$ cat config.mk
export PLATFORM = asap7
export DESIGN_NAME = or8way_bist
export DESIGN_NICKNAME = d
export VERILOG_FILES = /design/src/rtl/or8way_bist.sv
export SDC_FILE = /design/constraint.sdc
export NUM_CORES = 1
export LEC_CHECK = 0
export BUFFER_PORTS_ARGS = -buffer_cell BUFx4_ASAP7_75t_R
export CORE_UTILIZATION = 45
export CORNER = BC
export DETAILED_ROUTE_END_ITERATION = 10
export PLACE_DENSITY = 0.72
export SLEW_MARGIN = 20
export SYNTH_ARGS = -nofsm -noshare
export SYNTH_HDL_FRONTEND = slang
export SYNTH_SLANG_ARGS = --single-unit
$ cat constraint.sdc
# times in ps, capacitances in fF
create_clock -name clk -period 200 [get_ports clk]
set_input_delay 50 -clock clk [delete_from_list [all_inputs] [get_ports clk]]
set_output_delay 50 -clock clk [all_outputs]
set_load 1 [all_outputs]
$ cat src/rtl/or8way_bist.sv
// Built-in self-test engine for the Or8Way reduction chip: sweeps all 256 input
// vectors, compares the sampled result with the OR reference and reports errors.
module or8way_bist #(
  parameter int unsigned SETTLE_CYCLES = 1
) (
  input  logic       clk,
  input  logic       reset,
  input  logic       start,
  output logic [7:0] dut_in,
  input  logic       dut_out,
  output logic       busy,
  output logic       done,
  output logic       pass,
  output logic [8:0] err_count,
  output logic [7:0] first_fail_vec,
  output logic       first_fail_valid,
  output logic [2:0] dbg_state
);

  typedef enum logic [2:0] {
    ST_IDLE  = 3'd0,
    ST_DRIVE = 3'd1,
    ST_WAIT  = 3'd2,
    ST_CHECK = 3'd3,
    ST_DONE  = 3'd4
  } state_t;

  // WAIT counts down from SETTLE_CYCLES-1 and exits on zero, giving exactly
  // SETTLE_CYCLES cycles in WAIT.
  localparam bit         HAS_WAIT  = (SETTLE_CYCLES != 0);
  localparam logic [3:0] WAIT_LOAD = 4'((SETTLE_CYCLES > 0) ? (SETTLE_CYCLES - 1) : 0);

  state_t     state_q, state_d;
  logic [7:0] vec_q, vec_d;
  logic [3:0] wait_q, wait_d;
  logic [8:0] err_q, err_d;
  logic [7:0] ffv_q, ffv_d;
  logic       ffval_q, ffval_d;

  always_ff @(posedge clk) begin
    if (reset) begin
      state_q <= ST_IDLE;
      vec_q   <= 8'd0;
      wait_q  <= 4'd0;
      err_q   <= 9'd0;
      ffv_q   <= 8'd0;
      ffval_q <= 1'b0;
    end else begin
      state_q <= state_d;
      vec_q   <= vec_d;
      wait_q  <= wait_d;
      err_q   <= err_d;
      ffv_q   <= ffv_d;
      ffval_q <= ffval_d;
    end
  end

  always_comb begin
    state_d = state_q;
    vec_d   = vec_q;
    wait_d  = wait_q;
    err_d   = err_q;
    ffv_d   = ffv_q;
    ffval_d = ffval_q;
    case (state_q)
      ST_IDLE, ST_DONE: begin
        if (start) begin
          state_d = ST_DRIVE;
          vec_d   = 8'd0;
          err_d   = 9'd0;
          ffv_d   = 8'd0;
          ffval_d = 1'b0;
        end
      end
      ST_DRIVE: begin
        if (HAS_WAIT) begin
          state_d = ST_WAIT;
          wait_d  = WAIT_LOAD;
        end else begin
          state_d = ST_CHECK;
        end
      end
      ST_WAIT: begin
        if (wait_q == 4'd0) state_d = ST_CHECK;
        else                wait_d  = wait_q - 4'd1;
      end
      ST_CHECK: begin
        // dut_out is only looked at here, so an undriven DUT cannot leak X elsewhere.
        if (dut_out != (|vec_q)) begin
          err_d = err_q + 9'd1;
          if (!ffval_q) begin
            ffv_d   = vec_q;
            ffval_d = 1'b1;
          end
        end
        if (vec_q == 8'hFF) begin
          state_d = ST_DONE;
        end else begin
          vec_d   = vec_q + 8'd1;
          state_d = ST_DRIVE;
        end
      end
      default: state_d = ST_IDLE;
    endcase
  end

  assign busy             = (state_q == ST_DRIVE) || (state_q == ST_WAIT) || (state_q == ST_CHECK);
  assign done             = (state_q == ST_DONE);
  assign pass             = done && (err_q == 9'd0);
  assign dut_in           = busy ? vec_q : 8'd0;
  assign err_count        = err_q;
  assign first_fail_vec   = ffv_q;
  assign first_fail_valid = ffval_q;
  assign dbg_state        = state_q;

endmodule

==> flow_summary_export.csv, run 1 <==
group,metric,value,unit
power,power.density,18400,nW/um^2
clocking,clock_sink_count,33,
floorplanning,horizontal_die_dimension,9.95,um
clocking,clk_pin_slew_worst_paths,24,ps
routing,drt_first_pass_iters,3,
power,p_clk_share,38.1,%
global_routing,grt_max_degree,28,
worst_hold_path,min_path_type,"register to register",
run,max_cap_viols,0,
logic_synthesis,synthesis.yosys.warnings,1,
routing,drtIter0Drc,64,
global_routing,gr-max-usage-layer,"M2",
worst_setup_path,required_time_at_the_endpoint_of_the_critical_path,150,ps
worst_setup_path,startpoint_type,"register",
finish,fill_cells,328,
global_routing,global_route_wire_length_before_repair,972,um
routing,detail_route.drc_violations,0,
logic_synthesis,async_reset_ff_share,0,%
power,leakage,0.0279,uW
sta,setup-violations-final,10,
routing,route.detailed.vias_per_inst,6.59,
logic_synthesis,yosys.area.top_type_share,33.8,%
clocking,clockRootBuffer,"BUFx2",
sta,hold_violations,0,
finish,drive_above_1_share,41.0,%
clocking,tritoncts,"built",
finish,fin_nets,303,
floorplanning,fp_rows,29,
place,place.detailed.hpwl,450,um
logic_synthesis,netlist-cell-type-count,33,
finish,area_growth,31.2,%
sta,max_freq,4.62,GHz
power,net_sw_power,188,uW
place,place.port_buffers,35,
floorplanning,floorplan.die.height,9.95,um
global_routing,grt_pass1_vias,2175,
power,switching_share,27.4,%
worst_setup_path,worst-path-max-fanout,14,
sta,layout_min_cycle_time,216,ps
logic_synthesis,synth_cells,239,
floorplanning,effective_utilization_at_floorplan,46.1,%
finish,n_antenna_cell,0,
place,finalWeightedCongestion,0.560,
global_routing,grtUsagem2,16.3,%
routing,final_antenna_net_count,0,
clocking,cts_hold_buffers,0,
sta,rsz0062_at_grt,"yes",
global_routing,gr-usage-m3,16.0,%
global_routing,globalRoutem4Util,3.18,%
global_routing,gr-usage-all-layers,7.68,%
sta,timing_worst_slew_pin_value,66.2,ps
worst_setup_path,crit_type,"register to primary output",
worst_setup_path,cp-end-kind,"primary output",
routing,vias,2359,
floorplanning,floorplan_die_area,99.0,sq um
finish,final_cell_area,37.3,sq um
sta,setup_slack,-16.3,ps
sta,post-route-period-util,108,%
clocking,clock_tree.htree_level_count,2,
sta,fin_worst_skew,3.95,ps
power,power_share_of_the_combinational_group,23.9,%
sta,fin_setup_tns,-77.4,ps
global_routing,grt-ovfl-total,0,
routing,finalWirelength,615,um
logic_synthesis,seq_area_frac_synth,33.8,%
clocking,numCtsBuffers,5,
power,internal-power,498,uW
clocking,clk-insertion-delay-late,40,ps
sta,worst_slew_margin_rel,79.3,%
sta,timing.final.max_slew_violations,0,
logic_synthesis,ys.flop_type,"DFFHQNx1",
place,detailed_place.area,35.2,sq um
power,final_power,686,uW
floorplanning,num_io_pins,36,
logic_synthesis,synthesized_net_count,243,
worst_setup_path,arrival,166,ps
logic_synthesis,synth_top_area_cell,"DFFHQNx1",
logic_synthesis,synth.top_cells.by_area,"DFFHQNx1 34%, AND3x1 6.5%, INVx1 5.8%, AND4x1 4.7%, NOR2x1 4.3%",
outcome,violations_in_the_final_reports,"negative setup slack",
outcome,outcome,"finished, violations left",
power,seqPwrFrac,38.0,%
power,peakVddDrop,0.00709,V
logic_synthesis,syn-mean-instance-area,0.119,sq um
clocking,cts_max_path_buffers,2,
logic_synthesis,post_synth_instance_area,28.4,sq um
floorplanning,core_area,61.7,sq um
routing,route.detailed.wl_per_inst,1.72,um
logic_synthesis,ys_seq_elements,33,
-- worst max-delay path: stages (launching register included) --
cell	delay (ps)
DFFHQNx1	43
BUFx4f	23
NOR2x1	13
AND5x1	32
BUFx4f	14
-- power by group through the flow --
| stage | Clock (uW) | Combinational, uW | Sequential, uW |
|---|---|---|---|
| after global routing | 269 | 170 | 261 |
| final | 261 | 164 | 260 |
| after CTS | 262 | 153 | 260 |
| after detailed placement | 0 | 138 | 270 |
| after global placement | 0 | 137 | 270 |
| after floorplan | 0 | 113 | 266 |
-- layout by cell type, fill, tap and decap left out, types with 2 or more instances in the layout --
master and n:
AND3x1 21, AND2x2 5, BUFx3 28, BUFx2 5, OR2x2 10, AO32x1 2, OR5x1 3, NOR2x1 14
AND4x1 13, NOR2x2 2, AND5x1 3, BUFx12 2, AO221x1 6, OAI21x1 3, OAI22x1 7, AO21x1 5
OA21x2 10, BUFx6f 8, NAND2x1 4, OA211x2 3, NAND2x2 2, OR3x1 13, BUFx4f 10, XOR2x2 2
INVx1 37, INVx2 3, BUFx4 25, NOR3x1 2, AOI21x1 6, DFFHQNx1 32, OR4x1 5
-- Yosys cell counts (all sizes together) (7+ instances only) --
cell,count
AND3,23
AND4,13
BUF,18
DFFHQN,33
INV,40
NOR2,16
OA21,10
OAI22,7
OR2,10
OR3,15
-- what timing repair did --
action | CTS | global route
cloned | 0 | 0
pin swaps | 9 | 9
gates resized for setup | 17 | 8
endpoints found under the setup margin | 11 | 12
setup buffers | 1 | 2
-- kinds of logic (layout without fill, tap and decap cells) --
kind of cell	Yosys count	in the layout	synth area share (%)
and+or+nand+nor	101	101	34.2
xor gates and xnor gates	3	3	1.69
DFF	33	33	33.8
AOI/OAI and AO/OA	44	44	18.5
buffers and inverters	58	119	11.8
-- worst paths after layout --
| check | startpoint | to | slack, ps | depth (start not counted) |
|---|---|---|---|---|
| setup reg to reg | dbg_state[1] | first_fail_vec[5] | 3 | 7 |
| setup / recovery | dbg_state[2] | pass | -16 | 4 |
| hold reg to reg | wait_q[3] | wait_q[3] | 41 | 2 |
| hold / removal | wait_q[3] | wait_q[3] | 41 | 2 |
-- metrics by stage --
stage / hold slack, ps / instances / setup WS, ps / utilization (%)
after CTS: 41.1 / 356 / -16.6 / 59.8
final: 41.0 / 358 / -16.3 / 60.4
after global routing: 41.9 / 358 / -22.3 / 60.4
after detailed placement: 40.5 / 347 / 6.89 / 57.0
after global placement: 40.3 / 347 / 9.69 / 57.0
after floorplan: 39.6 / 239 / 0.434 / -
-- flip-flops by register name, indices dropped and copies added, names as in the netlist --
signal            cells
first_fail_valid      1
dbg_state             3
err_count             9
wait_q                4
first_fail_vec        8
vec_q                 8
-- per-layer routing --
metal | wire (um) | part of all wire, % | up-vias
M7 | 0 | 0 | -
M6 | 0 | 0 | 0
M5 | 12 | 2.0 | 0
M4 | 57 | 9.3 | 19
M3 | 307 | 50 | 121
M2 | 238 | 39 | 1276
M1 | - | - | 943
-- layout make-up --
cell class	instances	area [sq um]	share of cell area [%]
Multi-Input combinational cell	148	15.6	41.8
Inverter	40	1.79	4.81
Timing Repair Buffer	71	7.33	19.7
Clock buffer	8	1.27	3.40
Tap cell	58	1.69	4.53
Sequential cell	33	9.64	25.8
No activity file was read; power rests on OpenSTA's default activity.
==> run 2, diff against run 1 <==
--- a/config.mk
+++ b/config.mk
@@ -6,6 +6,7 @@
 export NUM_CORES = 1
 export LEC_CHECK = 0
 export BUFFER_PORTS_ARGS = -buffer_cell BUFx4_ASAP7_75t_R
+export CORE_ASPECT_RATIO = 0.6
 export CORE_UTILIZATION = 45
 export CORNER = BC
 export DETAILED_ROUTE_END_ITERATION = 10
==> run 2 against run 1 <==
- the flow still finishes with violations (negative setup slack)
- non-clock buffer count increased by 3
- total power fell by 18%
- design area down 2.0%
- clock skew down 0.69 ps
- hold slack worse by 11 ps
- critical path depth unchanged
- via count is essentially flat
- combinational power decreased by 4%
- sequential cell count unchanged
- global-route usage decreased by 0.28 points
- largest cell class unchanged
- largest power group is now sequential cells
==> flow_summary_export.csv, run 2 (synthesized netlist as in run 1, its figures left out) <==
group,metric,value,unit
outcome,outcome,"finished, violations left",
outcome,violations_in_the_final_reports,"negative setup slack",
power,switching_share,31.9,%
sta,setup-violations-final,14,
place,placed_cells,332,
routing,route.detailed.vias_per_inst,6.80,
finish,multi_input_combinational_cell_area,15.7,sq um
routing,detail_route.drc_violations,0,
finish,drive_above_1_share,41.6,%
routing,drt_first_pass_iters,4,
worst_setup_path,startpoint_type,"register",
run,max_cap_viols,0,
power,p_clk_share,25.4,%
clocking,clockRootBuffer,"BUFx2",
sta,timing.final.max_slew_violations,0,
sta,timing_worst_slew_pin_value,64.5,ps
power,peakVddDrop,0.00601,V
finish,final_cell_count_no_fill,347,
place,place.port_buffers,35,
worst_setup_path,cp-end-kind,"primary output",
finish,total_area_of_sequential_cells,9.65,sq um
finish,area_growth,28.7,%
worst_setup_path,critical-path-slowest-cell,"DFFHQNx1",
sta,hold_violations,0,
worst_hold_path,min_path_type,"input port to register",
power,net_sw_power,179,uW
clocking,cts_max_path_buffers,2,
finish,most-common-layout-cells,"38 x INVx1, 33 x BUFx3, 31 x DFFHQNx1",
finish,final_cell_area,36.6,sq um
floorplanning,core_area,60.6,sq um
routing,final_antenna_net_count,0,
worst_setup_path,critical-path-max-stage-delay,43,ps
clocking,clock_sink_count,33,
floorplanning,floorplan.die.height,8.16,um
global_routing,gr-usage-all-layers,7.40,%
floorplanning,floorplan_die_area,100,sq um
worst_setup_path,arrival,164,ps
finish,fin_nets,306,
sta,fin_worst_skew,3.26,ps
global_routing,grt-ovfl-total,0,
routing,route.detailed.wl_per_inst,1.75,um
global_routing,grt_max_degree,17,
place,detailed_place.area,34.6,sq um
worst_setup_path,crit_type,"register to primary output",
floorplanning,horizontal_die_dimension,12.3,um
clocking,numCtsBuffers,5,
place,finalWeightedCongestion,0.530,
place,place.detailed.hpwl,462,um
power,leakage,0.0276,uW
power,power.density,15300,nW/um^2
power,internal-power,382,uW
power,final_power,561,uW
finish,largest_register_ff_count,9,
power,seqPwrFrac,46.4,%
sta,worst_slew_margin_rel,79.9,%
global_routing,grt_pass1_vias,2052,
routing,vias,2358,
clocking,clock_tree.htree_level_count,2,
clocking,cts_hold_buffers,0,
global_routing,global_route_wire_length_before_repair,954,um
clocking,tritoncts,"built",
worst_setup_path,required_time_at_the_endpoint_of_the_critical_path,150,ps
worst_setup_path,reg2regPathDepth,7,
clocking,clk_pin_slew_worst_paths,24,ps
floorplanning,num_io_pins,36,
power,power_share_of_the_combinational_group,28.2,%
floorplanning,fp_rows,22,
sta,fin_setup_tns,-56.9,ps
sta,setup_slack,-14.4,ps
sta,rsz0062_at_grt,"yes",
worst_setup_path,cp_cell_sequence,"AND4x1 -> AND3x1 -> AND5x1 -> BUFx4f",
place,dp_slack,5.57,ps
finish,fill_cells,322,
worst_setup_path,worst-path-max-fanout,2,
sta,layout_min_cycle_time,214,ps
routing,finalWirelength,607,um
sta,max_freq,4.66,GHz
floorplanning,effective_utilization_at_floorplan,46.9,%
worst_hold_path,min_delay_path_depth,2,
routing,drtIter0Drc,48,
clocking,clk-insertion-delay-late,38,ps
finish,n_antenna_cell,0,
finish,commonest_non_fill_non_tap_cell_in_the_layout,"INVx1",
sta,post-route-period-util,107,%
## run 2: final timing paths
path	start	endpoint	slack [ps]
min reg2reg	vec_q[3]	first_fail_vec[3]	38
max	err_count[6]	pass	-14
min	reset	vec_q[5]	30
max reg2reg	dbg_state[0]	first_fail_vec[5]	-1
## run 2: metrics by stage
step | utilization [%] | hold slack [ps]
final | 60.3 | 29.6
after global routing | 60.3 | 28.4
after CTS | 59.3 | 28.5
after detailed placement | 57.1 | 39.6
after global placement | 57.1 | 39.4
after floorplan | - | 39.6
## run 2: critical path, delay by kind of cell (launching register included)
kind | cells | cell delay (ps)
buffers and inverters | 1 | 14
and+or+nand+nor | 3 | 70
DFF | 1 | 43
## run 2: repair_timing
item | in CTS | in global routing
pin swaps | 3 | 17
endpoints found under the setup margin | 11 | 16
resized for setup | 14 | 9
setup buffers | 4 | 3
## run 2: power groups by stage
stage / clock network [uW] / registers, uW / logic (uW)
floorplan: 0 / 266 / 113
global placement: 0 / 273 / 128
detailed placement: 0 / 273 / 129
CTS: 144 / 260 / 149
global route: 151 / 261 / 164
finish: 142 / 260 / 158
## run 2: cell type report
cell class	count	area share, %
well taps	44	3.51
multi-input cells	148	43.0
clock buffers	7	1.51
repair buffers	74	20.4
flip-flops and latches	33	26.4
clock inverters	1	0.199
inverters	40	4.90
## run 2: per-layer routing
layer | GRT usage, % | up-vias | wire, um
M4 | 2.64 | 27 | 80
M3 | 11.4 | 177 | 239
M5 | 1.70 | 0 | 11
M6 | 0 | 0 | 0
M7 | 0 | - | 0
M1 | - | 949 | -
M2 | 20.7 | 1205 | 275
==> run 3, diff against run 2 <==
--- a/config.mk
+++ b/config.mk
@@ -11,6 +11,7 @@
 export CORNER = BC
 export DETAILED_ROUTE_END_ITERATION = 10
 export PLACE_DENSITY = 0.72
+export REMOVE_ABC_BUFFERS = 1
 export SLEW_MARGIN = 20
 export SYNTH_ARGS = -nofsm -noshare
 export SYNTH_HDL_FRONTEND = slang
==> run 3 against run 2 <==
- the flow still finishes with violations (negative setup slack)
- count of clock-buffer cells in the layout increased by 1
- fmax decreased by 0.27%
- global-route usage increased by 0.63 points
- register-to-register slack improved by 5 ps
- via count increased by 1.7%
- hold slack improved by 2.6 ps
- largest power group is now clock
==> flow_summary_export.csv, run 3 (synthesized netlist as in run 1, its figures left out) <==
group,metric,value,unit
sta,timing.final.max_slew_violations,0,
global_routing,global_route_wire_length_before_repair,1030,um
worst_setup_path,worst_r2r_endpoint,"first_fail_vec[1]",
clocking,clk_pin_slew_worst_paths,26,ps
global_routing,grt_max_degree,23,
clocking,tritoncts,"built",
worst_setup_path,critical-path-max-stage-delay,44,ps
routing,finalWirelength,632,um
routing,final_antenna_net_count,0,
clocking,clock_tree.htree_level_count,2,
clocking,numCtsBuffers,5,
sta,layout_min_cycle_time,215,ps
routing,wl_m3,264,um
routing,vias,2397,
power,peakVddDrop,0.00857,V
clocking,cts_max_path_buffers,2,
finish,n_antenna_cell,0,
place,placed_cells,333,
floorplanning,floorplan.die.height,8.16,um
routing,detail_route.drc_violations,0,
finish,final_cell_count_no_fill,349,
floorplanning,horizontal_die_dimension,12.3,um
place,dp_slack,4.94,ps
worst_setup_path,cp_cell_sequence,"AND4x1 -> AND3x1 -> AND5x1 -> BUFx4f",
clocking,clk-insertion-delay-late,39,ps
run,max_cap_viols,0,
floorplanning,fp_rows,22,
worst_setup_path,required_time_at_the_endpoint_of_the_critical_path,150,ps
finish,fin_nets,308,
finish,drive_above_1_share,43.3,%
sta,fin_worst_skew,3.22,ps
routing,detail_route.wirelength.m2,281,um
power,power.density,18100,nW/um^2
clocking,clockRootBuffer,"BUFx2",
finish,area_growth,30.6,%
global_routing,gr-usage-all-layers,8.03,%
floorplanning,core_area,60.6,sq um
sta,timing_worst_slew_pin_value,56.3,ps
sta,setup-violations-final,9,
sta,rsz0062_at_grt,"yes",
place,place.port_buffers,35,
clocking,clock_sink_count,33,
worst_setup_path,timing.reg2reg.setup_slack,4,ps
finish,multi_input_combinational_cell_area,15.7,sq um
power,final_power,673,uW
floorplanning,floorplan_die_area,100,sq um
outcome,violations_in_the_final_reports,"negative setup slack",
routing,drtIter0Drc,64,
routing,drt_first_pass_iters,4,
worst_setup_path,worst-path-max-fanout,2,
sta,fin_setup_tns,-76.9,ps
finish,largest_register_ff_count,9,
finish,most-common-layout-cells,"37 x INVx1, 37 x BUFx3, 33 x BUFx4",
global_routing,grt_pass1_vias,2164,
sta,hold_violations,0,
worst_setup_path,crit-reg2reg-launch,"dbg_state[1]",
finish,fill_cells,312,
routing,route.detailed.vias_per_inst,6.87,
sta,post-route-period-util,107,%
place,place.detailed.hpwl,476,um
routing,route.detailed.wl_per_inst,1.81,um
finish,total_area_of_sequential_cells,9.65,sq um
worst_hold_path,min_delay_path_depth,2,
worst_hold_path,min_path_type,"input port to register",
worst_setup_path,cp-end-kind,"primary output",
worst_setup_path,startpoint_type,"register",
sta,setup_slack,-15.0,ps
floorplanning,num_io_pins,36,
global_routing,grt-ovfl-total,0,
place,finalWeightedCongestion,0.552,
worst_hold_path,hold_path_startpoint,"reset",
worst_setup_path,arrival,165,ps
power,leakage,0.0283,uW
worst_hold_path,end_point_of_the_worst_hold_path,"vec_q[4]",
worst_setup_path,critical-path-slowest-cell,"DFFHQNx1",
worst_setup_path,reg2regPathDepth,6,
outcome,outcome,"finished, violations left",
sta,max_freq,4.65,GHz
worst_setup_path,crit_type,"register to primary output",
sta,worst_slew_margin_rel,82.4,%
finish,utilization,61.2,%
floorplanning,effective_utilization_at_floorplan,46.9,%
routing,wl_m4,72,um
[run 3: final cells by class]
type | instances | area share, %
Timing Repair Buffer | 76 | 20.0
Sequential cell | 33 | 26.0
Inverter | 40 | 4.83
Tap cell | 44 | 3.46
Clock buffer | 8 | 3.42
Multi-Input combinational cell | 148 | 42.3
[run 3: worst max-delay path, delay by kind of cell, from the launching register on]
family	cells	cell delay (ps)
AND/OR/NAND/NOR	3	68
buffers and inverters	1	14
flip-flops	1	44
[run 3: what timing repair did]
item,in CTS,in global routing
setup buffers,5,3
gates resized for setup,5,9
pin swaps,4,6
endpoints found under the setup margin,11,25
hold buffers,0,0
[run 3: report_power, final]
part / switching (uW) / total, uW / internal [uW]
combinational: 85.1 / 150 / 64.8
clock: 95.1 / 262 / 167
sequential: 4.59 / 260 / 256
[run 3: routing by layer]
layer	track usage, %	up-vias	share of wire, %
M5	1.95	0	2.2
M2	21.4	1264	44
M7	0	-	0
M3	13.2	155	42
M4	2.80	26	11
M1	-	952	-
M6	0	0	0
[run 3: worst max path at each step]
stage | startpoint | endpoint | cells past startpoint
floorplan | dbg_state[2] | err_count[2] | 5
global placement | vec_q[3] | vec_q[0] | 5
detailed placement | vec_q[3] | err_count[1] | 6
CTS | err_count[5] | pass | 4
global route | err_count[5] | pass | 4
finish | err_count[5] | pass | 4
[run 3: stage by stage]
stage / hold slack (ps) / cell area, sq um
2_1_floorplan: 39.5 / 26.8
3_3_place_gp: 38.6 / 34.7
3_5_place_dp: 40.5 / 34.7
4_1_cts: 32.1 / 36.5
5_1_grt: 31.8 / 37.1
6_report: 32.3 / 37.1
